==> config.mk <==
export PLATFORM = asap7
export DESIGN_NAME = spi_slave_tx_mlane
export DESIGN_NICKNAME = d
export VERILOG_FILES = /design/src/rtl/spi_slave_tx_mlane.sv
export SDC_FILE = /design/constraint.sdc
export NUM_CORES = 1
export LEC_CHECK = 0
export BUFFER_PORTS_ARGS = -buffer_cell BUFx2_ASAP7_75t_R
export CORE_ASPECT_RATIO = 0.7
export CORE_MARGIN = 1
export CORE_UTILIZATION = 50
export CORNER = BC
export CTS_BUF_LIST = BUFx4_ASAP7_75t_R BUFx8_ASAP7_75t_R
export DETAILED_ROUTE_END_ITERATION = 8
export PLACE_DENSITY = 0.81
export SYNTH_ARGS = -nofsm -noshare
export SYNTH_HDL_FRONTEND = slang
export SYNTH_SLANG_ARGS = --single-unit
==> constraint.sdc <==
# times in ps, capacitances in fF
create_clock -name sclk -period 220 [get_ports sclk]
set_clock_uncertainty 5 [all_clocks]
set_input_delay 44 -clock sclk [delete_from_list [all_inputs] [get_ports sclk]]
set_output_delay 44 -clock sclk [all_outputs]
set_load 1 [all_outputs]
==> src/rtl/spi_slave_tx_mlane.sv <==
// Multi-lane SPI slave transmit shifter with a small word FIFO.
// Words pushed over valid/ready are shifted out 1, 2 or 4 bits per sclk,
// MSB- or LSB-first. Consecutive words are sent without gaps, and a
// sticky underrun flag records a transfer that started with no data.
module spi_slave_tx_mlane #(
  parameter int DATA_WIDTH = 32,
  parameter int FIFO_DEPTH = 2,
  parameter int CNT_W      = $clog2(DATA_WIDTH)
) (
  input  logic                  sclk,
  input  logic                  cs,
  input  logic [1:0]            lane_mode,
  input  logic                  lsb_first,
  input  logic [CNT_W-1:0]      counter_in,
  input  logic                  counter_in_upd,
  input  logic [DATA_WIDTH-1:0] data,
  input  logic                  data_valid,
  output logic                  data_ready,
  output logic [3:0]            miso,
  output logic [3:0]            miso_oe,
  output logic                  done,
  output logic                  busy,
  output logic                  underrun
);

  localparam int PTR_W  = (FIFO_DEPTH > 1) ? $clog2(FIFO_DEPTH) : 1;
  localparam int FCNT_W = $clog2(FIFO_DEPTH + 1);

  typedef enum logic {S_IDLE, S_SHIFT} state_t;

  logic [DATA_WIDTH-1:0] fifo_q [FIFO_DEPTH];
  logic [PTR_W-1:0]      wr_ptr_q, rd_ptr_q;
  logic [FCNT_W-1:0]     fcount_q;
  state_t                state_q;
  logic [DATA_WIDTH-1:0] shift_q;
  logic [CNT_W-1:0]      cnt_q, word_tgt_q, tgt_raw_q;
  logic [1:0]            lmode_q;   // 0 single, 1 dual, 2 quad
  logic                  underrun_q;

  logic                  fifo_full, fifo_empty, push, pop, load, end_of_word;
  logic [CNT_W-1:0]      next_raw;
  logic [1:0]            load_mode;
  logic [DATA_WIDTH-1:0] load_word;

  // Mode 11 behaves as single lane.
  function automatic logic [1:0] norm_mode(input logic [1:0] m);
    return (m == 2'b11) ? 2'b00 : m;
  endfunction

  // Clamp the requested beat target so a word never runs past its last bit.
  function automatic logic [CNT_W-1:0] clamp_tgt(input logic [CNT_W-1:0] t, input logic [1:0] m);
    logic [CNT_W-1:0] lim;
    case (m)
      2'b01:   lim = CNT_W'(DATA_WIDTH / 2 - 1);
      2'b10:   lim = CNT_W'(DATA_WIDTH / 4 - 1);
      default: lim = CNT_W'(DATA_WIDTH - 1);
    endcase
    return (t > lim) ? lim : t;
  endfunction

  function automatic logic [DATA_WIDTH-1:0] bitrev(input logic [DATA_WIDTH-1:0] x);
    logic [DATA_WIDTH-1:0] r;
    for (int i = 0; i < DATA_WIDTH; i++) r[i] = x[DATA_WIDTH-1-i];
    return r;
  endfunction

  function automatic logic [DATA_WIDTH-1:0] shift_next(input logic [DATA_WIDTH-1:0] s, input logic [1:0] m);
    case (m)
      2'b01:   return s << 2;
      2'b10:   return s << 4;
      default: return s << 1;
    endcase
  endfunction

  function automatic logic [PTR_W-1:0] ptr_inc(input logic [PTR_W-1:0] p);
    return (p == PTR_W'(FIFO_DEPTH - 1)) ? '0 : p + 1'b1;
  endfunction

  assign fifo_full   = (fcount_q == FCNT_W'(FIFO_DEPTH));
  assign fifo_empty  = (fcount_q == '0);
  assign data_ready  = !fifo_full && !cs;
  assign push        = data_valid && data_ready;
  assign busy        = (state_q == S_SHIFT);
  assign end_of_word = busy && (cnt_q == word_tgt_q);
  assign done        = end_of_word;
  assign underrun    = underrun_q;
  // A target update arriving on the load edge itself applies to that load.
  assign next_raw    = counter_in_upd ? counter_in : tgt_raw_q;
  assign load        = !cs && (((state_q == S_IDLE) && counter_in_upd) ||
                               (end_of_word && !fifo_empty));
  assign pop         = load && !fifo_empty;
  assign load_mode   = norm_mode(lane_mode);

  // Select the word entering the shifter: FIFO head, or zeros on underrun.
  always_comb begin
    load_word = fifo_empty ? '0 : fifo_q[rd_ptr_q];
    if (lsb_first) load_word = bitrev(load_word);
  end

  // FIFO storage; contents need no reset since occupancy gates every read.
  always_ff @(posedge sclk) begin
    if (push) fifo_q[wr_ptr_q] <= data;
  end

  // FIFO pointers and occupancy; cs flushes the buffer.
  always_ff @(posedge sclk) begin
    if (cs) begin
      wr_ptr_q <= '0;
      rd_ptr_q <= '0;
      fcount_q <= '0;
    end else begin
      if (push) wr_ptr_q <= ptr_inc(wr_ptr_q);
      if (pop)  rd_ptr_q <= ptr_inc(rd_ptr_q);
      case ({push, pop})
        2'b10:   fcount_q <= fcount_q + 1'b1;
        2'b01:   fcount_q <= fcount_q - 1'b1;
        default: ;
      endcase
    end
  end

  // Transfer FSM: load, shift, and chain the next word on the last beat.
  always_ff @(posedge sclk) begin
    if (cs) begin
      state_q    <= S_IDLE;
      shift_q    <= '0;
      cnt_q      <= '0;
      tgt_raw_q  <= '1;
      word_tgt_q <= '1;
      lmode_q    <= 2'b00;
      underrun_q <= 1'b0;
    end else begin
      if (counter_in_upd) tgt_raw_q <= counter_in;
      if (load) begin
        state_q    <= S_SHIFT;
        shift_q    <= load_word;
        cnt_q      <= '0;
        word_tgt_q <= clamp_tgt(next_raw, load_mode);
        lmode_q    <= load_mode;
        if (fifo_empty) underrun_q <= 1'b1;
      end else if (end_of_word) begin
        state_q <= S_IDLE;
        shift_q <= '0;
        cnt_q   <= '0;
      end else if (busy) begin
        cnt_q   <= cnt_q + 1'b1;
        shift_q <= shift_next(shift_q, lmode_q);
      end
    end
  end

  // Lane drive: top LANES shifter bits, highest bit on the highest lane.
  always_comb begin
    miso    = '0;
    miso_oe = '0;
    if (busy) begin
      case (lmode_q)
        2'b01: begin
          miso[1:0] = shift_q[DATA_WIDTH-1 -: 2];
          miso_oe   = 4'b0011;
        end
        2'b10: begin
          miso      = shift_q[DATA_WIDTH-1 -: 4];
          miso_oe   = 4'b1111;
        end
        default: begin
          miso[0]   = shift_q[DATA_WIDTH-1];
          miso_oe   = 4'b0001;
        end
      endcase
    end
  end

endmodule

==> results.json, run 1 <==
{
  "slew_headroom": 0.780,
  "rsz0062_at_grt": "yes",
  "globalplace.congestion": 0.611,
  "grt_start_max_net_pins": 65,
  "place_ws_ps": 5.14,
  "pin_count": 56,
  "drive_gt1_frac": 0.387,
  "post_drt_via_cell_ratio": 7.55,
  "cts_tree": "built",
  "syn_nets": 849,
  "ys_types": 34,
  "startpoint": "cnt_q[3]",
  "grt_overflow": 0,
  "crit-reg2reg-launch": "cnt_q[3]",
  "syn2layout_area_growth_pct": 16.6,
  "cts_inserted_buffers": 17,
  "die_h_um": 13.9,
  "synthArstFlopShare": 0,
  "violations": "negative setup slack",
  "ys_seq_area_frac": 0.345,
  "syn_avg_cell_area_um2": 0.126,
  "peakVddDrop_uv": 10100,
  "worstHoldStart": "data[17]",
  "r2r_setup_slack_ps": -1,
  "grt_pass1_vias": 6635,
  "drc_errors": 0,
  "drt-initial-drc-count": 235,
  "cp.arrival_ps": 195,
  "hold_class": "in -> reg",
  "syn_inst": 805,
  "clkTransAtPathRegs_ps": 13,
  "fmax_ghz": 4.09,
  "place_hpwl_um": 1440,
  "numPortBuffers": 55,
  "cap_violations": 0,
  "fin_crit_ps": 244,
  "ant_nets": 0,
  "start_util": 0.515,
  "p_per_area_mw_per_mm2": 23400,
  "timing.setup.critical_path_class": "reg -> out",
  "num_vias": 7655,
  "num_rows": 43,
  "clockBufferDepth": 2,
  "start_kind": "flip-flop",
  "yosysWarnings": 1,
  "design_area_um2": 118,
  "final_common_cell": "DFFHQNx1",
  "grt_pass1_wl_um": 3300,
  "grt.total_usage": 0.0978,
  "ys_ff_latch": 120,
  "root_buffer": "BUFx4",
  "hold_viol": 0,
  "finalSetupViolations": 10,
  "post-route-period-util": 1.11,
  "reg2reg_depth": 7,
  "htreeDepth": 4,
  "critPathRequiredTime_ps": 171,
  "final.fill_count": 927,
  "die_w_um": 19.0,
  "critPathCaptureType": "primary output",
  "coreArea_um2": 197,
  "placed_area_um2": 108,
  "cp_max_fo": 2,
  "p_leak_nw": 77.9,
  "synth-main-ff-cell": "DFFHQNx1",
  "clock_sinks": 120,
  "maxSlewViolCount": 0,
  "diodes": 0,
  "final_nets": 959,
  "die-area_um2": 264,
  "crit_end": "done",
  "wl_per_cell_um": 2.10,
  "clk_latency_ps": 59,
  "worst_pin_slew_ps": 70.5,
  "fin_util": 0.600,
  "dr.pass1.iters": 4,
  "setup_ws_ps": -24.2,
  "layout_common_cells": "118 x DFFHQNx1, 96 x NOR2x1, 93 x NAND2x1",
  "synth_area_um2": 101,
  "wl_um": 2130,
  "status": "complete, but fails checks",
  "regToRegEndpoint": "word_tgt_q[1]"
}
==> area by class of cell <==
cell class,instances,area [um2],area share
multi-input combinational,545,58.0,0.491
sequential,120,35.0,0.296
timing repair buffer,158,14.5,0.123
clock buffer,20,3.35,0.0284
inverter,73,3.24,0.0274
tap,86,2.51,0.0212
clock inverter,12,1.53,0.0130
==> cells by family (layout without fill, tap and decap cells) <==
kind of cell / Yosys count / count (layout) / synth area share
AO/OA/AOI/OAI: 276 / 276 / 0.333
flip-flops: 120 / 120 / 0.345
AND/OR/NAND/NOR: 262 / 262 / 0.228
XOR/XNOR: 7 / 7 / 0.0111
buffers and inverters: 140 / 263 / 0.0831
==> synthesized netlist by cell type (all sizes together), types with 3 or more instances <==
| cell | count | area (um2) |
|---|---|---|
| AOI221 | 15 | 3.06 |
| OA22 | 3 | 0.437 |
| OR2 | 8 | 0.700 |
| AO21 | 79 | 6.93 |
| AO31 | 3 | 0.700 |
| NAND2 | 95 | 8.31 |
| OR3 | 11 | 0.962 |
| OA211 | 66 | 7.70 |
| DFFHQN | 120 | 35.0 |
| BUF | 67 | 5.22 |
| AOI22 | 10 | 1.46 |
| AO211 | 6 | 1.40 |
| AND2 | 35 | 3.06 |
| AOI211 | 4 | 0.700 |
| AOI21 | 11 | 1.28 |
| OAI21 | 4 | 0.467 |
| INV | 73 | 3.19 |
| XNOR2 | 5 | 0.802 |
| AO221 | 28 | 4.08 |
| NOR2 | 96 | 8.40 |
| AND3 | 10 | 0.875 |
| AND5 | 3 | 0.350 |
| OA21 | 30 | 3.06 |
| AO22 | 14 | 1.84 |
==> worst min-delay path by stage <==
stage	end	slack (ps)	cells past startpoint
6_report	fifo_q[0][17]	5	3
5_1_grt	fifo_q[1][17]	2	3
4_1_cts	fifo_q[0][17]	4	3
3_5_place_dp	underrun	41	2
3_3_place_gp	underrun	41	2
2_1_floorplan	underrun	40	2
==> what timing repair did <==
action / in CTS / in global routing
setup endpoints to repair: 10 / 38
pin swaps: 8 / 8
cloned: 3 / 2
resized for setup: 22 / 4
endpoints found under the hold margin: 64 / 0
setup buffers: 16 / 6
hold buffers: 32 / 0
==> sequential cells by signal (all words and copies together) (netlist names), named ones only <==
signal,flops
fifo_q,64
shift_q,32
underrun,1
fcount_q,2
busy,1
rd_ptr_q,1
lmode_q,2
cnt_q,5
tgt_raw_q,5
wr_ptr_q,1
word_tgt_q,5
==> through the flow <==
stage | instances | TNS (ps) | power (W) | hold slack (ps)
3_3_place_gp | 924 | 0 | 0.00193 | 40.9
5_1_grt | 1014 | -175 | 0.00283 | 1.80
6_report | 1014 | -109 | 0.00276 | 4.63
4_1_cts | 1007 | -118 | 0.00275 | 4.35
3_5_place_dp | 924 | 0 | 0.00194 | 40.7
2_1_floorplan | 805 | 0 | 0.00183 | 39.6
==> worst max-delay path, stage by stage (launching register included) <==
cell and delay, ps:
DFFHQNx1 40, XOR2x2 23, AO221x1 25, OR3x1 23, INVx1 10, BUFx3 14
==> report_power, final <==
group          switching [W]  total (W)  internal, W
Sequential          0.000128    0.00121      0.00109
Clock               0.000382   0.000810     0.000428
Combinational       0.000345   0.000736     0.000391
Total               0.000855    0.00276      0.00190
==> metal layers <==
metal,routed length [um],share of wire,vias up,track usage
M3,953,0.45,526,0.174
M6,0,0,0,0
M4,278,0.13,60,0.0390
M2,850,0.40,4047,0.240
M5,51,0.024,2,0.0274
M1,-,-,3020,-
M7,0,0,-,0
Power figures use the tool's default switching activity.
==> inputs of run 2 (changes only) <==
--- a/config.mk
+++ b/config.mk
@@ -16,3 +16,4 @@
 export SYNTH_ARGS = -nofsm -noshare
 export SYNTH_HDL_FRONTEND = slang
 export SYNTH_SLANG_ARGS = --single-unit
+export TNS_END_PERCENT = 20
==> run 2 against run 1 <==
Against the previous run:
- the flow still finishes with violations (negative setup slack)
- cell count shrank 0.99%
- combinational power down 2%
- worst setup slack worse by 12 ps
- largest cell class unchanged
- critical path type unchanged
- non-clock buffer count fell by 9
- core utilization decreased by 1.3 points
- sequential power about the same
- flip-flop and latch count stayed put
- routed wire length fell by 2.6%
- largest power group unchanged
- clock power fell by 8.4%
- fmax decreased by 4.8%
- global-route usage decreased by 0.18 points
==> results.json, run 2 (synthesized netlist as in run 1, its figures left out) <==
{
  "m2Wirelength_um": 857,
  "status": "complete, but fails checks",
  "worst_pin_slew_ps": 87.5,
  "dpl.cell_count": 924,
  "ant_nets": 0,
  "post-route-period-util": 1.17,
  "die_h_um": 13.9,
  "cts_inserted_buffers": 17,
  "pin_count": 56,
  "dr.pass1.iters": 4,
  "root_buffer": "BUFx4",
  "wl_per_cell_um": 2.07,
  "clockBufferDepth": 2,
  "violations": "negative setup slack",
  "numPortBuffers": 55,
  "hold_class": "in -> reg",
  "start_kind": "flip-flop",
  "die_w_um": 19.0,
  "p_leak_nw": 74.6,
  "timing.setup.critical_path_class": "reg -> out",
  "final.fill_count": 963,
  "grt_start_max_net_pins": 33,
  "finalSetupViolations": 44,
  "diodes": 0,
  "rsz0062_at_grt": "yes",
  "drc_errors": 0,
  "grt_pass1_wl_um": 3270,
  "clk_latency_ps": 58,
  "globalplace.congestion": 0.603,
  "clkTransAtPathRegs_ps": 13,
  "final_nets": 950,
  "clock_sinks": 120,
  "cp_common_cell": "BUFx3",
  "wl_m3_um": 927,
  "cp_max_fo": 2,
  "grt.total_usage": 0.0960,
  "setup_ws_ps": -36.6,
  "cpMaxStageDelayCell": "DFFHQNx1",
  "regMostFlops": "fifo_q",
  "place_hpwl_um": 1430,
  "drive_gt1_frac": 0.383,
  "largest_reg_flops": 64,
  "final_common_cell": "DFFHQNx1",
  "cp.arrival_ps": 208,
  "cap_violations": 0,
  "layout_common_cells": "117 x DFFHQNx1, 95 x NOR2x1, 94 x NAND2x1",
  "fmax_ghz": 3.90,
  "max_stage_delay_ps": 40,
  "peakVddDrop_uv": 9840,
  "m4WireLength_um": 247,
  "placed_area_um2": 107,
  "hold_viol": 0,
  "wl_um": 2080,
  "fin_util": 0.588,
  "die-area_um2": 264,
  "grt_overflow": 0,
  "post_drt_via_cell_ratio": 7.59,
  "drt-initial-drc-count": 224,
  "fin_crit_ps": 257,
  "num_vias": 7619,
  "critPathCaptureType": "primary output",
  "coreArea_um2": 197,
  "slew_headroom": 0.727,
  "critPathRequiredTime_ps": 171,
  "htreeDepth": 4,
  "finalNonFillerCells": 1004,
  "start_util": 0.515,
  "top_regs": "fifo_q (64), shift_q (32)",
  "crit_chain": "XOR2x2, AO221x1, BUFx3, OR3x1, INVx1, BUFx3",
  "design_area_um2": 116,
  "grt_pass1_vias": 6571,
  "p_per_area_mw_per_mm2": 23100,
  "cts_tree": "built",
  "num_rows": 43,
  "syn2layout_area_growth_pct": 14.2,
  "maxSlewViolCount": 0
}
==> run 2: changes by cell type in the layout (fill, tap and decap cells not counted), sizes merged <==
cell / previous run / this run
CKINVDC: 2 / 0
INV: 83 / 86
BUF: 178 / 167
==> run 2: stage by stage <==
step | setup TNS (ps) | power [W] | setup slack [ps] | hold slack (ps)
final | -287 | 0.00268 | -36.6 | 5.71
after global routing | -487 | 0.00275 | -43.8 | 2.28
after CTS | -131 | 0.00267 | -35.6 | 5.56
after detailed placement | -6.26 | 0.00193 | -4.52 | 40.3
after global placement | -1.59 | 0.00192 | -1.59 | 40.8
after floorplan | -0.216 | 0.00183 | -0.0721 | 39.6
==> run 2: final cells by class <==
class	instances	area, um2	share of cell area
clock buffer	18	3.08	0.0266
inverter	73	3.24	0.0280
multi-input combinational	545	58.0	0.502
sequential	120	35.0	0.303
clock inverter	13	0.977	0.00845
timing repair buffer	149	12.8	0.111
tap	86	2.51	0.0217
==> run 2: final timing paths <==
path	end	cells after the start	from	slack [ps]
min	fifo_q[1][29]	3	data[29]	6
max	done	6	word_tgt_q[3]	-37
max reg2reg	shift_q[3]	8	word_tgt_q[3]	-16
min reg2reg	underrun	2	underrun	41
==> run 2: power breakdown <==
group | switching (W) | internal (W) | leakage, nW
registers | 0.000129 | 0.00109 | 18.9
logic | 0.000341 | 0.000378 | 52.4
clock network | 0.000353 | 0.000389 | 3.33
total | 0.000823 | 0.00185 | 74.6
==> run 2: layer usage <==
metal	part of all wire	GRT usage
M3	0.45	0.171
M5	0.022	0.0222
M2	0.41	0.250
M6	0	0
M7	0	0
M4	0.12	0.0275
==> run 2: critical path: cells and delay by family, from the launching register on <==
| kind | cells | cell delay [ps] |
|---|---|---|
| and+or+nand+nor | 1 | 21 |
| AOI/OAI and AO/OA | 1 | 25 |
| DFF | 1 | 40 |
| buffers and inverters | 3 | 39 |
| xor gates and xnor gates | 1 | 24 |
==> run 2: what timing repair did <==
item | 4_1_cts | 5_1_grt
setup endpoints to repair | 11 | 16
hold buffers | 32 | 0
pin swaps | 6 | 13
cloned | 2 | 0
hold endpoints to repair | 64 | 0
resized for setup | 16 | 8
setup buffers | 10 | 5
==> inputs of run 3 (changes only) <==
--- a/config.mk
+++ b/config.mk
@@ -13,6 +13,7 @@
 export CTS_BUF_LIST = BUFx4_ASAP7_75t_R BUFx8_ASAP7_75t_R
 export DETAILED_ROUTE_END_ITERATION = 8
 export PLACE_DENSITY = 0.81
+export RECOVER_POWER = 50
 export SYNTH_ARGS = -nofsm -noshare
 export SYNTH_HDL_FRONTEND = slang
 export SYNTH_SLANG_ARGS = --single-unit
==> run 3 against run 2 <==
Against the previous run:
- the flow still finishes with violations (negative setup slack)
- non-clock buffer count did not move
- global-route usage did not move
- register-to-register slack barely moved
- flip-flop and latch count did not move
- core utilization fell by 0.089 points
- fmax rose by 0.16%
- clock power barely moved
- sequential share of layout area barely moved
- worst setup slack improved by 0.42 ps
- sequential power barely moved
- die area did not move
- critical path type unchanged
==> results.json, run 3 (synthesized netlist as in run 1, its figures left out) <==
{
  "final_nets": 950,
  "m4WireLength_um": 241,
  "dr.pass1.iters": 4,
  "clk_latency_ps": 58,
  "power_frac_seq": 0.454,
  "ant_nets": 0,
  "cp.arrival_ps": 207,
  "clkPwrFrac": 0.277,
  "m2Wirelength_um": 860,
  "clock_sinks": 120,
  "final.fill_count": 966,
  "start_util": 0.515,
  "wl_m3_um": 923,
  "p_leak_nw": 74.3,
  "critPathCaptureType": "primary output",
  "numPortBuffers": 55,
  "r2r_setup_slack_ps": -16,
  "die_w_um": 19.0,
  "post-route-period-util": 1.16,
  "clkTransAtPathRegs_ps": 13,
  "slew_headroom": 0.733,
  "holdWs_ps": 5.79,
  "drc_errors": 0,
  "post_drt_via_cell_ratio": 7.55,
  "sw_frac_of_total": 0.307,
  "pwr-share-comb": 0.268,
  "cts_tree": "built",
  "wl_per_cell_um": 2.07,
  "diodes": 0,
  "cp_max_fo": 2,
  "final_common_cell": "DFFHQNx1",
  "die_h_um": 13.9,
  "start_kind": "flip-flop",
  "critPathRequiredTime_ps": 171,
  "fin_crit_ps": 256,
  "worst_pin_slew_ps": 85.4,
  "timing.setup.critical_path_class": "reg -> out",
  "num_vias": 7576,
  "globalplace.congestion": 0.603,
  "fmax_ghz": 3.90,
  "maxSlewViolCount": 0,
  "violations": "negative setup slack",
  "grt.total_usage": 0.0960,
  "finalNonFillerCells": 1004,
  "p_sw_w": 0.000822,
  "clockBufferDepth": 2,
  "grt_pass1_vias": 6571,
  "p_per_area_mw_per_mm2": 23200,
  "grt_overflow": 0,
  "num_rows": 43,
  "die-area_um2": 264,
  "largest_reg_flops": 64,
  "setup_ws_ps": -36.2,
  "root_buffer": "BUFx4",
  "htreeDepth": 4,
  "layout_common_cells": "118 x DFFHQNx1, 95 x NOR2x1, 94 x NAND2x1",
  "grt_start_max_net_pins": 33,
  "hold_class": "in -> reg",
  "pin_count": 56,
  "grt_pass1_wl_um": 3270,
  "finalSetupViolations": 44,
  "top_regs": "fifo_q (64), shift_q (32)",
  "place_hpwl_um": 1430,
  "dpl.cell_count": 924,
  "internal_power_w": 0.00185,
  "status": "complete, but fails checks",
  "regMostFlops": "fifo_q",
  "cts_inserted_buffers": 17,
  "rsz0062_at_grt": "yes",
  "drive_gt1_frac": 0.381,
  "coreArea_um2": 197,
  "wl_um": 2070,
  "hold_viol": 0,
  "drt-initial-drc-count": 228,
  "peakVddDrop_uv": 9840,
  "cap_violations": 0,
  "syn2layout_area_growth_pct": 14.0
}
==> run 3: power by group through the flow <==
| stage | clock (W) | combinational, W | sequential [W] |
|---|---|---|---|
| 6_report | 0.000742 | 0.000717 | 0.00121 |
| 2_1_floorplan | 0 | 0.000600 | 0.00123 |
| 5_1_grt | 0.000775 | 0.000751 | 0.00122 |
| 3_5_place_dp | 0 | 0.000688 | 0.00124 |
| 3_3_place_gp | 0 | 0.000681 | 0.00124 |
| 4_1_cts | 0.000744 | 0.000712 | 0.00122 |
==> run 3: path summary, 6_finish.rpt <==
kind | end | cells after the start | start
worst max-delay path | done | 6 | word_tgt_q[3]
worst min-delay path | fifo_q[1][29] | 3 | data[29]
worst max register to register | shift_q[3] | 8 | word_tgt_q[3]
worst min register to register | underrun | 2 | underrun
==> run 3: area by class of cell <==
cell class	instances	area (um2)	area share
Timing Repair Buffer	149	12.7	0.110
Tap cell	86	2.51	0.0217
Inverter	73	3.22	0.0279
Multi-Input combinational cell	545	58.0	0.502
Clock buffer	18	3.08	0.0266
Clock inverter	13	0.977	0.00846
Sequential cell	120	35.0	0.303
==> run 3: metrics by stage <==
stage               TNS, ps  power (W)  setup WS [ps]   util  cell area (um2)
global route           -496    0.00275          -43.8  0.587              115
CTS                    -131    0.00267          -35.6  0.584              115
global placement      -1.59    0.00192          -1.59  0.544              107
floorplan            -0.216    0.00183        -0.0721      -              101
detailed placement    -6.26    0.00193          -4.52  0.544              107
finish                 -267    0.00267          -36.2  0.587              115
==> run 3: worst max-delay path, cell delays in order (launching register included) <==
cell and delay [ps]:
DFFHQNx1 40, XOR2x2 24, AO221x1 25, BUFx3 15, OR3x1 21, INVx1 10
BUFx3 14
==> run 3: what timing repair did <==
| action | 4_1_cts | 5_1_grt |
|---|---|---|
| pin swaps | 6 | 13 |
| setup endpoints to repair | 11 | 16 |
| gates cloned | 2 | 0 |
| hold endpoints to repair | 64 | 0 |
| setup buffers | 10 | 5 |
| gates resized for setup | 16 | 8 |
| hold buffers | 32 | 0 |
==> run 3: layer usage <==
layer	GRT usage	part of all wire	vias up
M2	0.250	0.41	4013
M7	0	0	-
M3	0.171	0.45	511
M5	0.0222	0.022	2
M6	0	0.00048	0
M1	-	-	3001
M4	0.0275	0.12	49
